===== src/rtl/viterbi_frame_ctrl.sv =====
// viterbi_frame_ctrl: frame sequencer for the encoder -> channel -> decoder loopback.
// Pulls FRAME_LEN source bits into the encoder, flushes TAIL zero bits, forwards
// encoder symbols to the decoder and scores decoded bits against a delayed copy
// of the sent data bits.
// Optional feature: define VITERBI_ERR_INJ_EN to enable periodic channel error
// injection (bit 0 of the symbol flipped on 2 of every 2^ERR_N data symbols).
module viterbi_frame_ctrl #(
    parameter int FRAME_LEN = 256,
    parameter int TAIL      = 2,
    parameter int DEC_LAT   = 24,
    parameter int ERR_N     = 4
) (
    input  logic        clk,
    input  logic        rst,
    input  logic        start_i,
    input  logic        src_bit_i,
    input  logic        src_valid_i,
    output logic        src_ready_o,
    output logic        enc_en_o,
    output logic        enc_bit_o,
    input  logic        enc_valid_i,
    input  logic [1:0]  enc_sym_i,
    output logic        dec_en_o,
    output logic [1:0]  dec_sym_o,
    input  logic        dec_bit_i,
    output logic        busy_o,
    output logic        done_o,
    output logic [15:0] err_inj_ct_o,
    output logic [15:0] bit_err_ct_o
);

    localparam int TW = (TAIL > 1) ? $clog2(TAIL + 1) : 1;
    localparam int DW = $clog2(DEC_LAT + 2);

    typedef enum logic [2:0] {S_IDLE, S_LOAD, S_TAIL, S_DRAIN, S_DONE} state_t;

    state_t          state;
    logic [15:0]     bit_ct;
    logic [TW-1:0]   tail_ct;
    logic [DW-1:0]   drain_ct;
    logic            enc_data;     // the bit currently on enc_bit_o is a data bit
    logic            handshake;
    logic            start_acc;
    logic [1:0]      mask;
    logic            dly_vld [DEC_LAT];
    logic            dly_bit [DEC_LAT];

    assign src_ready_o = (state == S_LOAD);
    assign busy_o      = (state != S_IDLE);
    assign handshake   = src_valid_i & src_ready_o;
    assign start_acc   = start_i & (state == S_IDLE);

    // Frame sequencing FSM with registered encoder drive and done pulse.
    always_ff @(posedge clk or negedge rst) begin
        if (!rst) begin
            state     <= S_IDLE;
            bit_ct    <= '0;
            tail_ct   <= '0;
            drain_ct  <= '0;
            enc_en_o  <= 1'b0;
            enc_bit_o <= 1'b0;
            enc_data  <= 1'b0;
            done_o    <= 1'b0;
        end else begin
            enc_en_o  <= 1'b0;
            enc_bit_o <= 1'b0;
            enc_data  <= 1'b0;
            done_o    <= 1'b0;
            case (state)
                S_IDLE: begin
                    if (start_i) begin
                        state  <= S_LOAD;
                        bit_ct <= '0;
                    end
                end
                S_LOAD: begin
                    if (handshake) begin
                        enc_en_o  <= 1'b1;
                        enc_bit_o <= src_bit_i;
                        enc_data  <= 1'b1;
                        bit_ct    <= bit_ct + 16'd1;
                        // Leaving on the last handshake drops ready on the same edge.
                        if (bit_ct == 16'(FRAME_LEN - 1)) begin
                            state   <= S_TAIL;
                            tail_ct <= '0;
                        end
                    end
                end
                S_TAIL: begin
                    enc_en_o <= 1'b1;
                    tail_ct  <= tail_ct + 1'b1;
                    if (tail_ct == TW'(TAIL - 1)) begin
                        state    <= S_DRAIN;
                        drain_ct <= '0;
                    end
                end
                S_DRAIN: begin
                    // DEC_LAT+2 cycles guarantees the last data bit has left the delay line.
                    if (drain_ct == DW'(DEC_LAT + 1)) begin
                        state  <= S_DONE;
                        done_o <= 1'b1;
                    end else begin
                        drain_ct <= drain_ct + 1'b1;
                    end
                end
                S_DONE: begin
                    state <= S_IDLE;
                end
                default: begin
                    state <= S_IDLE;
                end
            endcase
        end
    end

    // Scoring delay line: stage 0 captures the encoder beat, last stage meets dec_bit_i.
    for (genvar gi = 0; gi < DEC_LAT; gi++) begin : g_dly
        if (gi == 0) begin : g_head
            // Load the head stage; tail bits enter with vld cleared.
            always_ff @(posedge clk or negedge rst) begin
                if (!rst) begin
                    dly_vld[gi] <= 1'b0;
                    dly_bit[gi] <= 1'b0;
                end else begin
                    dly_vld[gi] <= enc_en_o & enc_data;
                    dly_bit[gi] <= enc_bit_o;
                end
            end
        end else begin : g_body
            // Shift one stage per cycle regardless of source stalls.
            always_ff @(posedge clk or negedge rst) begin
                if (!rst) begin
                    dly_vld[gi] <= 1'b0;
                    dly_bit[gi] <= 1'b0;
                end else begin
                    dly_vld[gi] <= dly_vld[gi-1];
                    dly_bit[gi] <= dly_bit[gi-1];
                end
            end
        end
    end

    // Saturating decoded-bit mismatch counter, cleared by an accepted start.
    always_ff @(posedge clk or negedge rst) begin
        if (!rst) begin
            bit_err_ct_o <= '0;
        end else if (start_acc) begin
            bit_err_ct_o <= '0;
        end else if (dly_vld[DEC_LAT-1] && (dly_bit[DEC_LAT-1] != dec_bit_i) &&
                     (bit_err_ct_o != 16'hFFFF)) begin
            bit_err_ct_o <= bit_err_ct_o + 16'd1;
        end
    end

`ifdef VITERBI_ERR_INJ_EN
    logic [16:0] sym_ct;

    // Corrupt symbol bit 0 on the last two symbols of each 2^ERR_N block of data symbols.
    always_comb begin
        mask = 2'b00;
        if (enc_valid_i && busy_o && (sym_ct < 17'(FRAME_LEN)) && (&sym_ct[ERR_N-1:1]))
            mask = 2'b01;
    end

    // Count frame symbols and injected errors.
    always_ff @(posedge clk or negedge rst) begin
        if (!rst) begin
            sym_ct       <= '0;
            err_inj_ct_o <= '0;
        end else if (start_acc) begin
            sym_ct       <= '0;
            err_inj_ct_o <= '0;
        end else if (enc_valid_i && busy_o) begin
            sym_ct <= sym_ct + 17'd1;
            if (mask != 2'b00)
                err_inj_ct_o <= err_inj_ct_o + 16'd1;
        end
    end
`else
    assign mask         = 2'b00;
    assign err_inj_ct_o = '0;
`endif

    // Channel: one-cycle forward of encoder symbols to the decoder.
    always_ff @(posedge clk or negedge rst) begin
        if (!rst) begin
            dec_en_o  <= 1'b0;
            dec_sym_o <= 2'b00;
        end else begin
            dec_en_o  <= enc_valid_i;
            dec_sym_o <= enc_sym_i ^ mask;
        end
    end

endmodule


===== config.mk =====
export PLATFORM = asap7
export DESIGN_NAME = viterbi_frame_ctrl
export DESIGN_NICKNAME = d
export VERILOG_FILES = /design/src/rtl/viterbi_frame_ctrl.sv
export SDC_FILE = /design/constraint.sdc
export NUM_CORES = 1
export LEC_CHECK = 0
export ABC_AREA = 1
export BUFFER_PORTS_ARGS = -buffer_cell BUFx3_ASAP7_75t_R
export CORE_MARGIN = 1
export CORE_UTILIZATION = 64
export CORNER = WC
export DETAILED_ROUTE_END_ITERATION = 7
export GPL_TIMING_DRIVEN = 0
export PLACE_DENSITY = 0.87
export SYNTH_ARGS = -nofsm -noshare
export SYNTH_HDL_FRONTEND = slang
export SYNTH_SLANG_ARGS = --single-unit

===== constraint.sdc =====
# times in ps, capacitances in fF
create_clock -name clk -period 750 [get_ports clk]
set_input_delay 37.5 -clock clk [delete_from_list [all_inputs] [get_ports clk]]
set_output_delay 37.5 -clock clk [all_outputs]
set_load 1 [all_outputs]

==> impl_metrics.json, run 1 <==
{
  "power_density_nw_per_um2": 3680,
  "wl_m2_microns": 357,
  "max_slew_margin": 0.684,
  "start_util": 0.667,
  "power_leakage_nw": 750,
  "ys_warn_count": 1,
  "io_buffers": 32,
  "synth_cells": 432,
  "setup.worst_path.class": "reg2reg",
  "grt_usage": 0.0943,
  "grt_overflow": 0,
  "power_w": 0.000292,
  "worst-slew-pin-transition_ps": 101,
  "antennaDiodeCount": 0,
  "grt_max_degree": 40,
  "synth_compound_area_frac": 0.129,
  "wl_m3_microns": 577,
  "route.final.wire_length_microns": 1050,
  "drv_cap": 0,
  "yosysTopAreaCellShare": 0.568,
  "dr.pass1.iters": 4,
  "cts_buffers": 9,
  "dp_hpwl_microns": 749,
  "required_ps": 828,
  "layout-drive-gt1-share": 0.222,
  "finalCriticalPeriod_ps": 449,
  "insertion_delay_ps": 109,
  "dp.cells": 649,
  "yosys-top-cells-area": "DFFASRHQNx1, INVx1, NOR2x1, NAND2x1, AOI21x1",
  "fmax_mhz": 2230,
  "htree_levels": 3,
  "die_y_microns": 12.1,
  "critPathMaxFanout": 7,
  "vias_per_cell": 5.74,
  "ir_drop_mv": 1.89,
  "io_pins": 49,
  "antenna_left": 0,
  "whs_ps": 7.84,
  "ys_types": 30,
  "synthSimpleGateAreaFrac": 0.195,
  "wl_per_cell_microns": 1.53,
  "synth-seq-cells": 97,
  "fin_crit_sh": 0.598,
  "syn_area_per_cell_sq_um": 0.150,
  "fillers": 398,
  "clock_path_buffers": 2,
  "routed-via-count": 3963,
  "root_buffer": "BUFx2",
  "grt_pass1_wl_microns": 1820,
  "final_cells": 690,
  "synthAdderAreaFrac": 0,
  "synth-xor-area-share": 0.00495,
  "post-cts-setup-buffer-count": 0,
  "start_kind": "flip-flop",
  "routed-wl-m4_microns": 90,
  "endpoint_kind": "flip-flop",
  "synth_area_sq_um": 64.8,
  "status": "completed",
  "die_w_microns": 12.1,
  "tns_ps": 0,
  "finish.net_count": 622,
  "synth_comb_area_leader": "simple AND/OR/NAND/NOR gates",
  "drc_errors": 0,
  "num_rows": 36,
  "rsz0062_at_grt": "false",
  "grt_pass1_vias": 3944,
  "die_area_sq_um": 145,
  "drt_iter0_drc": 58,
  "path_clk_slew_ps": 87,
  "clock-skew-final_ps": 14.5,
  "hold_viol_final": 0,
  "hp-class": "in2async",
  "core_area_sq_um": 97.1,
  "setup_viol": 0,
  "postCtsHoldBufs": 23,
  "gp_congestion": 0.511,
  "cts.sinks": 97,
  "yosysSeqAreaShare": 0.568,
  "worst-endpoint-arrival_ps": 527,
  "drv_slew": 0,
  "area_delta_synth_final_pct": 22.5,
  "cts_tree": "built",
  "utilization": 0.818,
  "yosys.area.top_type": "DFFASRHQNx1"
}
## cells in the final DEF, fill, tap and decap left out, types with 15 or more instances in the layout
master,instances
BUFx2,52
AND3x1,15
AOI21x1,25
DFFASRHQNx1,97
NOR2x1,38
TIEHIx1,97
BUFx3,35
INVx1,99
OAI21x1,24
TIELOx1,16
NAND2x1,37
## sequential cells by signal, summed over array words and instances (netlist names), 2 cells and up
register and count:
state 3, dly_bit 24, drain_ct 5, bit_ct 16, dec_sym_o 2, dly_vld 24, bit_err_ct_o 16, tail_ct 2
## synth_stat cells, drive strengths merged
cell type and number:
NAND3 4, BUF 25, NAND2 43, AOI21 25, INV 103, AND3 15
XOR2 2, OAI22 2, AOI211 4, AO32 1, AND2 11, AO21 9
NOR3 3, OA21 6, AOI22 1, TIELO 1, NOR2 42, TIEHI 1
DFFASRHQN 97, OAI21 24, OR2 3, OR3 8, AND4 2
## per-stage QoR
step                setup WS (ps)  cell area, sq um
floorplan                     352              69.6
global placement              328              74.5
detailed placement            319              75.2
CTS                           303              79.3
global route                  283              79.4
finish                        301              79.4
## path summary, 6_finish.rpt
| path | start | end | slack [ps] | depth (start not counted) |
|---|---|---|---|---|
| hold / removal | rst | bit_err_ct_o[11] | 8 | 5 |
| setup / recovery | bit_err_ct_o[1] | bit_err_ct_o[3] | 301 | 8 |
| max in group asynchronous | rst | dly_vld[14] | 656 | 6 |
| min in group clk | enc_sym_i[0] | dec_sym_o[0] | 16 | 5 |
| setup reg to reg | bit_err_ct_o[1] | bit_err_ct_o[3] | 301 | 8 |
| hold reg to reg | dly_bit[19] | dly_bit[18] | 53 | 1 |
## routing by layer
metal / global-route usage / up-vias / share of wire
M1: - / 1533 / -
M2: 0.203 / 2160 / 0.34
M3: 0.208 / 237 / 0.55
M4: 0.0247 / 33 / 0.085
M5: 0.0233 / 0 / 0.027
M6: 0 / 0 / 0
M7: 0 / - / 0
## power by group
group / total [W] / leakage [nW] / switching, W / internal (W)
clock network: 0.0000628 / 23.2 / 0.0000463 / 0.0000166
logic: 0.000102 / 540 / 0.0000606 / 0.0000411
registers: 0.000127 / 187 / 0.0000162 / 0.000111
total: 0.000292 / 750 / 0.000123 / 0.000168
## cells by family after synthesis
group	after synthesis
AND/OR/NAND/NOR	131
buffers and inverters	128
flip-flops	97
AO/OA/AOI/OAI	72
XOR/XNOR	2
other	2
## critical path, stage by stage (launching register included)
cell and delay (ps):
DFFASRHQNx1 128, NOR2x2 50, NAND2x2 33, NOR2x1 31, AOI21x1 45, INVx2 43, NAND2x1 44, NAND2x1 26
OAI21x1 16
## final cells by class
class / instances / area, sq um / share of cell area
clock inverter: 7 / 1.65 / 0.0207
clock buffer: 9 / 0.656 / 0.00826
tie: 113 / 4.94 / 0.0622
sequential: 97 / 36.8 / 0.463
timing repair buffer: 59 / 5.35 / 0.0674
buffer: 25 / 2.03 / 0.0255
inverter: 103 / 4.56 / 0.0575
multi-input combinational: 205 / 21.3 / 0.269
tap: 72 / 2.10 / 0.0264
Power figures use the tool's default switching activity.
==> run 2, diff against run 1 <==
--- a/config.mk
+++ b/config.mk
@@ -8,11 +8,11 @@
 export ABC_AREA = 1
 export BUFFER_PORTS_ARGS = -buffer_cell BUFx3_ASAP7_75t_R
 export CORE_MARGIN = 1
-export CORE_UTILIZATION = 64
+export CORE_UTILIZATION = 59
 export CORNER = WC
 export DETAILED_ROUTE_END_ITERATION = 7
 export GPL_TIMING_DRIVEN = 0
-export PLACE_DENSITY = 0.87
+export PLACE_DENSITY = 0.81
 export SYNTH_ARGS = -nofsm -noshare
 export SYNTH_HDL_FRONTEND = slang
 export SYNTH_SLANG_ARGS = --single-unit
==> constraint.sdc (replaced) <==
# times in ps, capacitances in fF
create_clock -name clk -period 444 [get_ports clk]
set_input_delay 22.2 -clock clk [delete_from_list [all_inputs] [get_ports clk]]
set_output_delay 22.2 -clock clk [all_outputs]
set_load 1 [all_outputs]
==> run 2 against run 1 <==
  * Critical path type unchanged
  * Clock skew fell by 0.91 ps
  * Via count increased by 0.86%
  * Routed wire length down 4.9%
  * Count of clock-buffer cells in the layout unchanged
  * Power is 70% higher
  * Register-to-register slack worse by 290 ps
  * Critical path depth is 1 lower
  * Sequential power is 69% higher
  * First-iteration DRC count rose by 47%
==> impl_metrics.json, run 2 (synthesized netlist as in run 1, its figures left out) <==
{
  "status": "completed",
  "io_pins": 49,
  "vias_per_cell": 5.65,
  "fmax_mhz": 2320,
  "gp_congestion": 0.529,
  "clock-skew-final_ps": 13.6,
  "core_area_sq_um": 107,
  "hp-class": "in2reg",
  "slowest_delay_ps": 144,
  "num_rows": 38,
  "io_buffers": 32,
  "finish.net_count": 635,
  "antennaDiodeCount": 0,
  "dp.cells": 653,
  "area_delta_synth_final_pct": 23.2,
  "utilization": 0.746,
  "route.final.wire_length_microns": 1000,
  "seq_area_sq_um": 36.8,
  "setup_viol": 0,
  "finalCriticalPeriod_ps": 432,
  "insertion_delay_ps": 110,
  "hold_viol_final": 0,
  "dr.pass1.iters": 3,
  "endpoint_kind": "flip-flop",
  "die_area_sq_um": 156,
  "power_density_nw_per_um2": 6240,
  "htree_levels": 3,
  "worst-endpoint-arrival_ps": 514,
  "fillers": 531,
  "mostFrequentLayoutCells": "INVx1, DFFASRHQNx1, TIEHIx1, BUFx2, NOR2x1",
  "drv_slew": 0,
  "routed-via-count": 3997,
  "grt_usage": 0.0854,
  "die_w_microns": 12.5,
  "critPathMaxFanout": 6,
  "grt_max_degree": 39,
  "clock_path_buffers": 2,
  "cp_slowest_cell": "DFFASRHQNx1",
  "cts_tree": "built",
  "path_cells": "INVx1 > AND3x1 > INVx2 > AO21x2 > NAND2x1 > NOR2x1 > AOI21x1",
  "max_slew_margin": 0.369,
  "cts_buffers": 9,
  "drt_iter0_drc": 85,
  "drv_cap": 0,
  "grt_pass1_vias": 3818,
  "setup.worst_path.class": "reg2reg",
  "drc_errors": 0,
  "ir_drop_mv": 3.38,
  "antenna_left": 0,
  "path_clk_slew_ps": 81,
  "power_leakage_nw": 767,
  "start_util": 0.606,
  "worst-slew-pin-transition_ps": 202,
  "cp_top_family": "flip-flops",
  "reg.largest.list": "dly_bit x24, dly_vld x24",
  "wl_per_cell_microns": 1.42,
  "root_buffer": "BUFx2",
  "dp_hpwl_microns": 731,
  "multi_input_area_sq_um": 21.3,
  "die_y_microns": 12.5,
  "critPathBufInv": 2,
  "start_kind": "flip-flop",
  "grt_pass1_wl_microns": 1710,
  "mostFrequentLayoutCell": "INVx1",
  "required_ps": 526,
  "grt_overflow": 0,
  "final_cells": 707,
  "layout-drive-gt1-share": 0.238,
  "cts.sinks": 97,
  "fin_crit_sh": 0.973
}
-- run 2: cell types whose count changed in the layout (fill, tap and decap cells not counted), sizes merged --
cell,previous run,this run
INV,106,109
CKINVDC,4,1
BUF,93,106
-- run 2: metal layers --
layer,wire length (microns),vias up,part of all wire,GRT usage
M1,-,1559,-,-
M7,0,-,0,0
M3,531,197,0.53,0.176
M6,0,0,0,0
M2,344,2201,0.34,0.190
M4,88,40,0.088,0.0233
M5,38,0,0.038,0.0306
-- run 2: final cells by class --
type,instances,area share
sequential,97,0.461
clock inverter,7,0.0128
multi-input combinational,205,0.267
buffer,25,0.0259
tap,76,0.0278
timing repair buffer,72,0.0780
clock buffer,9,0.00822
tie,113,0.0619
inverter,103,0.0572
-- run 2: what timing repair did --
item | in CTS | in global routing
endpoints found under the setup margin | 0 | 14
resized for setup | 0 | 2
endpoints found under the hold margin | 76 | 1
setup buffers | 0 | 8
hold buffers | 29 | 1
-- run 2: where the power goes --
| part | internal [W] | leakage, nW | switching [W] | total [W] |
|---|---|---|---|---|
| clock network | 0.0000279 | 24.1 | 0.0000774 | 0.000105 |
| logic | 0.0000753 | 556 | 0.000103 | 0.000179 |
| registers | 0.000187 | 187 | 0.0000265 | 0.000214 |
-- run 2: worst reg2reg max path: stages (launching register included) --
cell         delay (ps)
DFFASRHQNx1         144
INVx1                35
AND3x1               64
INVx2                26
AO21x2               58
NAND2x1              36
NOR2x1               23
AOI21x1              20
-- run 2: final timing paths --
path,slack [ps],cells after the start,endpoint,from
max reg2reg,12,7,state[0],state[1]
max,12,7,state[0],state[1]
min in group asynchronous,7,4,dly_bit[7],rst
max in group asynchronous,240,6,bit_ct[13],rst
min,6,6,bit_err_ct_o[11],dec_bit_i
min reg2reg,54,1,dly_vld[12],dly_vld[13]
-- run 2: metrics by stage --
step	total power (W)	TNS (ps)	worst slack, ps	instance area [sq um]	hold slack [ps]
finish	0.000498	0	12.2	79.8	5.71
global route	0.000519	-0.817	-0.817	79.8	1.23
CTS	0.000494	0	0.000833	79.1	4.33
detailed placement	0.000386	0	18.2	75.3	26.9
global placement	0.000381	0	18.7	74.7	26.9
floorplan	0.000351	0	45.8	69.6	-6.05
==> run 3, diff against run 2 <==
--- a/config.mk
+++ b/config.mk
@@ -13,6 +13,7 @@
 export DETAILED_ROUTE_END_ITERATION = 7
 export GPL_TIMING_DRIVEN = 0
 export PLACE_DENSITY = 0.81
+export RECOVER_POWER = 25
 export SYNTH_ARGS = -nofsm -noshare
 export SYNTH_HDL_FRONTEND = slang
 export SYNTH_SLANG_ARGS = --single-unit
==> run 3 against run 2 <==
  * Count of clock-buffer cells in the layout is the same
  * Global-route usage is the same
  * Non-clock buffer count is the same
  * Maximum frequency is the same
  * Power shrank 0.14%
  * Final area shrank 0.37%
  * Register-to-register slack is essentially flat
  * Flip-flop and latch count is the same
  * First-iteration DRC count shrank 2.4%
  * Critical endpoint unchanged
==> impl_metrics.json, run 3 (synthesized netlist as in run 1, its figures left out) <==
{
  "drt_iter0_drc": 83,
  "routed-via-count": 3990,
  "num_rows": 38,
  "io_pins": 49,
  "hp-class": "in2async",
  "finish.net_count": 635,
  "setup_viol": 0,
  "multi_input_area_sq_um": 21.3,
  "required_ps": 526,
  "worst_slack_ps": 12.2,
  "utilization": 0.744,
  "reg2reg_from": "state[1]",
  "io_buffers": 32,
  "start_util": 0.606,
  "clock-skew-final_ps": 13.6,
  "root_buffer": "BUFx2",
  "power_leakage_nw": 760,
  "ir_drop_mv": 3.38,
  "grt_max_degree": 39,
  "htree_levels": 3,
  "die_y_microns": 12.5,
  "mostFrequentLayoutCells": "INVx1, DFFASRHQNx1, TIEHIx1, BUFx2, NOR2x1",
  "route.final.wire_length_microns": 1000,
  "slowest_delay_ps": 144,
  "cts_tree": "built",
  "fin_crit_sh": 0.973,
  "core_area_sq_um": 107,
  "wl_per_cell_microns": 1.42,
  "grt_overflow": 0,
  "rrSetupSlack_ps": 12,
  "power_density_nw_per_um2": 6250,
  "whs_ps": 4.00,
  "final_cell_area_sq_um": 79.5,
  "status": "completed",
  "layout-drive-gt1-share": 0.238,
  "cp_slowest_cell": "DFFASRHQNx1",
  "clock_path_buffers": 2,
  "start_kind": "flip-flop",
  "endpoint_kind": "flip-flop",
  "reg2reg_depth": 7,
  "antenna_left": 0,
  "dr.pass1.iters": 3,
  "critPathMaxFanout": 6,
  "insertion_delay_ps": 110,
  "area_delta_synth_final_pct": 22.7,
  "worst-slew-pin-transition_ps": 224,
  "drv_cap": 0,
  "cts_buffers": 9,
  "mostFrequentLayoutCell": "INVx1",
  "drc_errors": 0,
  "finalCriticalPeriod_ps": 432,
  "path_clk_slew_ps": 81,
  "setup.worst_path.class": "reg2reg",
  "seq_area_sq_um": 36.8,
  "worst-endpoint-arrival_ps": 514,
  "dp_worst_setup_slack_ps": 18.2,
  "gp_congestion": 0.529,
  "grt_usage": 0.0854,
  "path_cells": "INVx1 > AND3x1 > INVx2 > AO21x2 > NAND2x1 > NOR2x1 > AOI21x1",
  "fillers": 536,
  "cp_top_family": "flip-flops",
  "drv_slew": 0,
  "reg.largest.list": "dly_bit x24, dly_vld x24",
  "grt_pass1_vias": 3818,
  "die_w_microns": 12.5,
  "critPathBufInv": 2,
  "die_area_sq_um": 156,
  "fmax_mhz": 2320,
  "hold_viol_final": 0,
  "cts.sinks": 97,
  "grt_pass1_wl_microns": 1710,
  "rr_endpoint": "state[0]",
  "vias_per_cell": 5.64,
  "max_slew_margin": 0.300,
  "dp_hpwl_microns": 731,
  "place_area_sq_um": 75.3,
  "power_w": 0.000497,
  "antennaDiodeCount": 0
}
-- run 3: changes by cell type in the layout (fill, tap and decap cells not counted) --
cell | previous run | this run
BUFx3 | 35 | 32
BUFx2 | 65 | 69
BUFx16f | 2 | 1
-- run 3: how the worst max path moves through the flow --
stage / from / end / depth (start not counted)
floorplan: bit_err_ct_o[3] / bit_err_ct_o[4] / 8
CTS: state[2] / bit_ct[11] / 6
global route: bit_err_ct_o[3] / bit_err_ct_o[4] / 8
detailed placement: bit_err_ct_o[3] / bit_err_ct_o[3] / 8
finish: state[1] / state[0] / 7
global placement: bit_err_ct_o[3] / bit_err_ct_o[3] / 8
-- run 3: final cells by class --
type,instances,area share
multi-input combinational,205,0.268
inverter,103,0.0574
clock buffer,9,0.00825
buffer,25,0.0260
clock inverter,7,0.0128
sequential,97,0.462
tap,76,0.0279
tie,113,0.0622
timing repair buffer,72,0.0746
-- run 3: report_power, final --
group | switching [W] | internal, W
Sequential | 0.0000265 | 0.000187
Clock | 0.0000774 | 0.0000279
Combinational | 0.000103 | 0.0000747
-- run 3: routing by layer --
layer | wire length (microns) | GRT usage | up-vias
M2 | 346 | 0.190 | 2199
M4 | 86 | 0.0233 | 40
M6 | 0 | 0 | 0
M5 | 38 | 0.0306 | 0
M1 | - | - | 1559
M7 | 0 | 0 | -
M3 | 532 | 0.176 | 192
-- run 3: stage by stage --
step,std cells,TNS [ps]
2_1_floorplan,543,0
3_3_place_gp,651,0
3_5_place_dp,653,0
4_1_cts,698,0
5_1_grt,707,-0.817
6_report,707,0
-- run 3: worst min-delay path: cells and delay by family --
family	cells	cell delay (ps)
buf+inv	4	156
-- run 3: what timing repair did --
action | in CTS | in global routing
setup buffers | 0 | 8
hold buffers | 29 | 1
gates resized for setup | 0 | 2
endpoints found under the hold margin | 76 | 1
endpoints found under the setup margin | 0 | 14
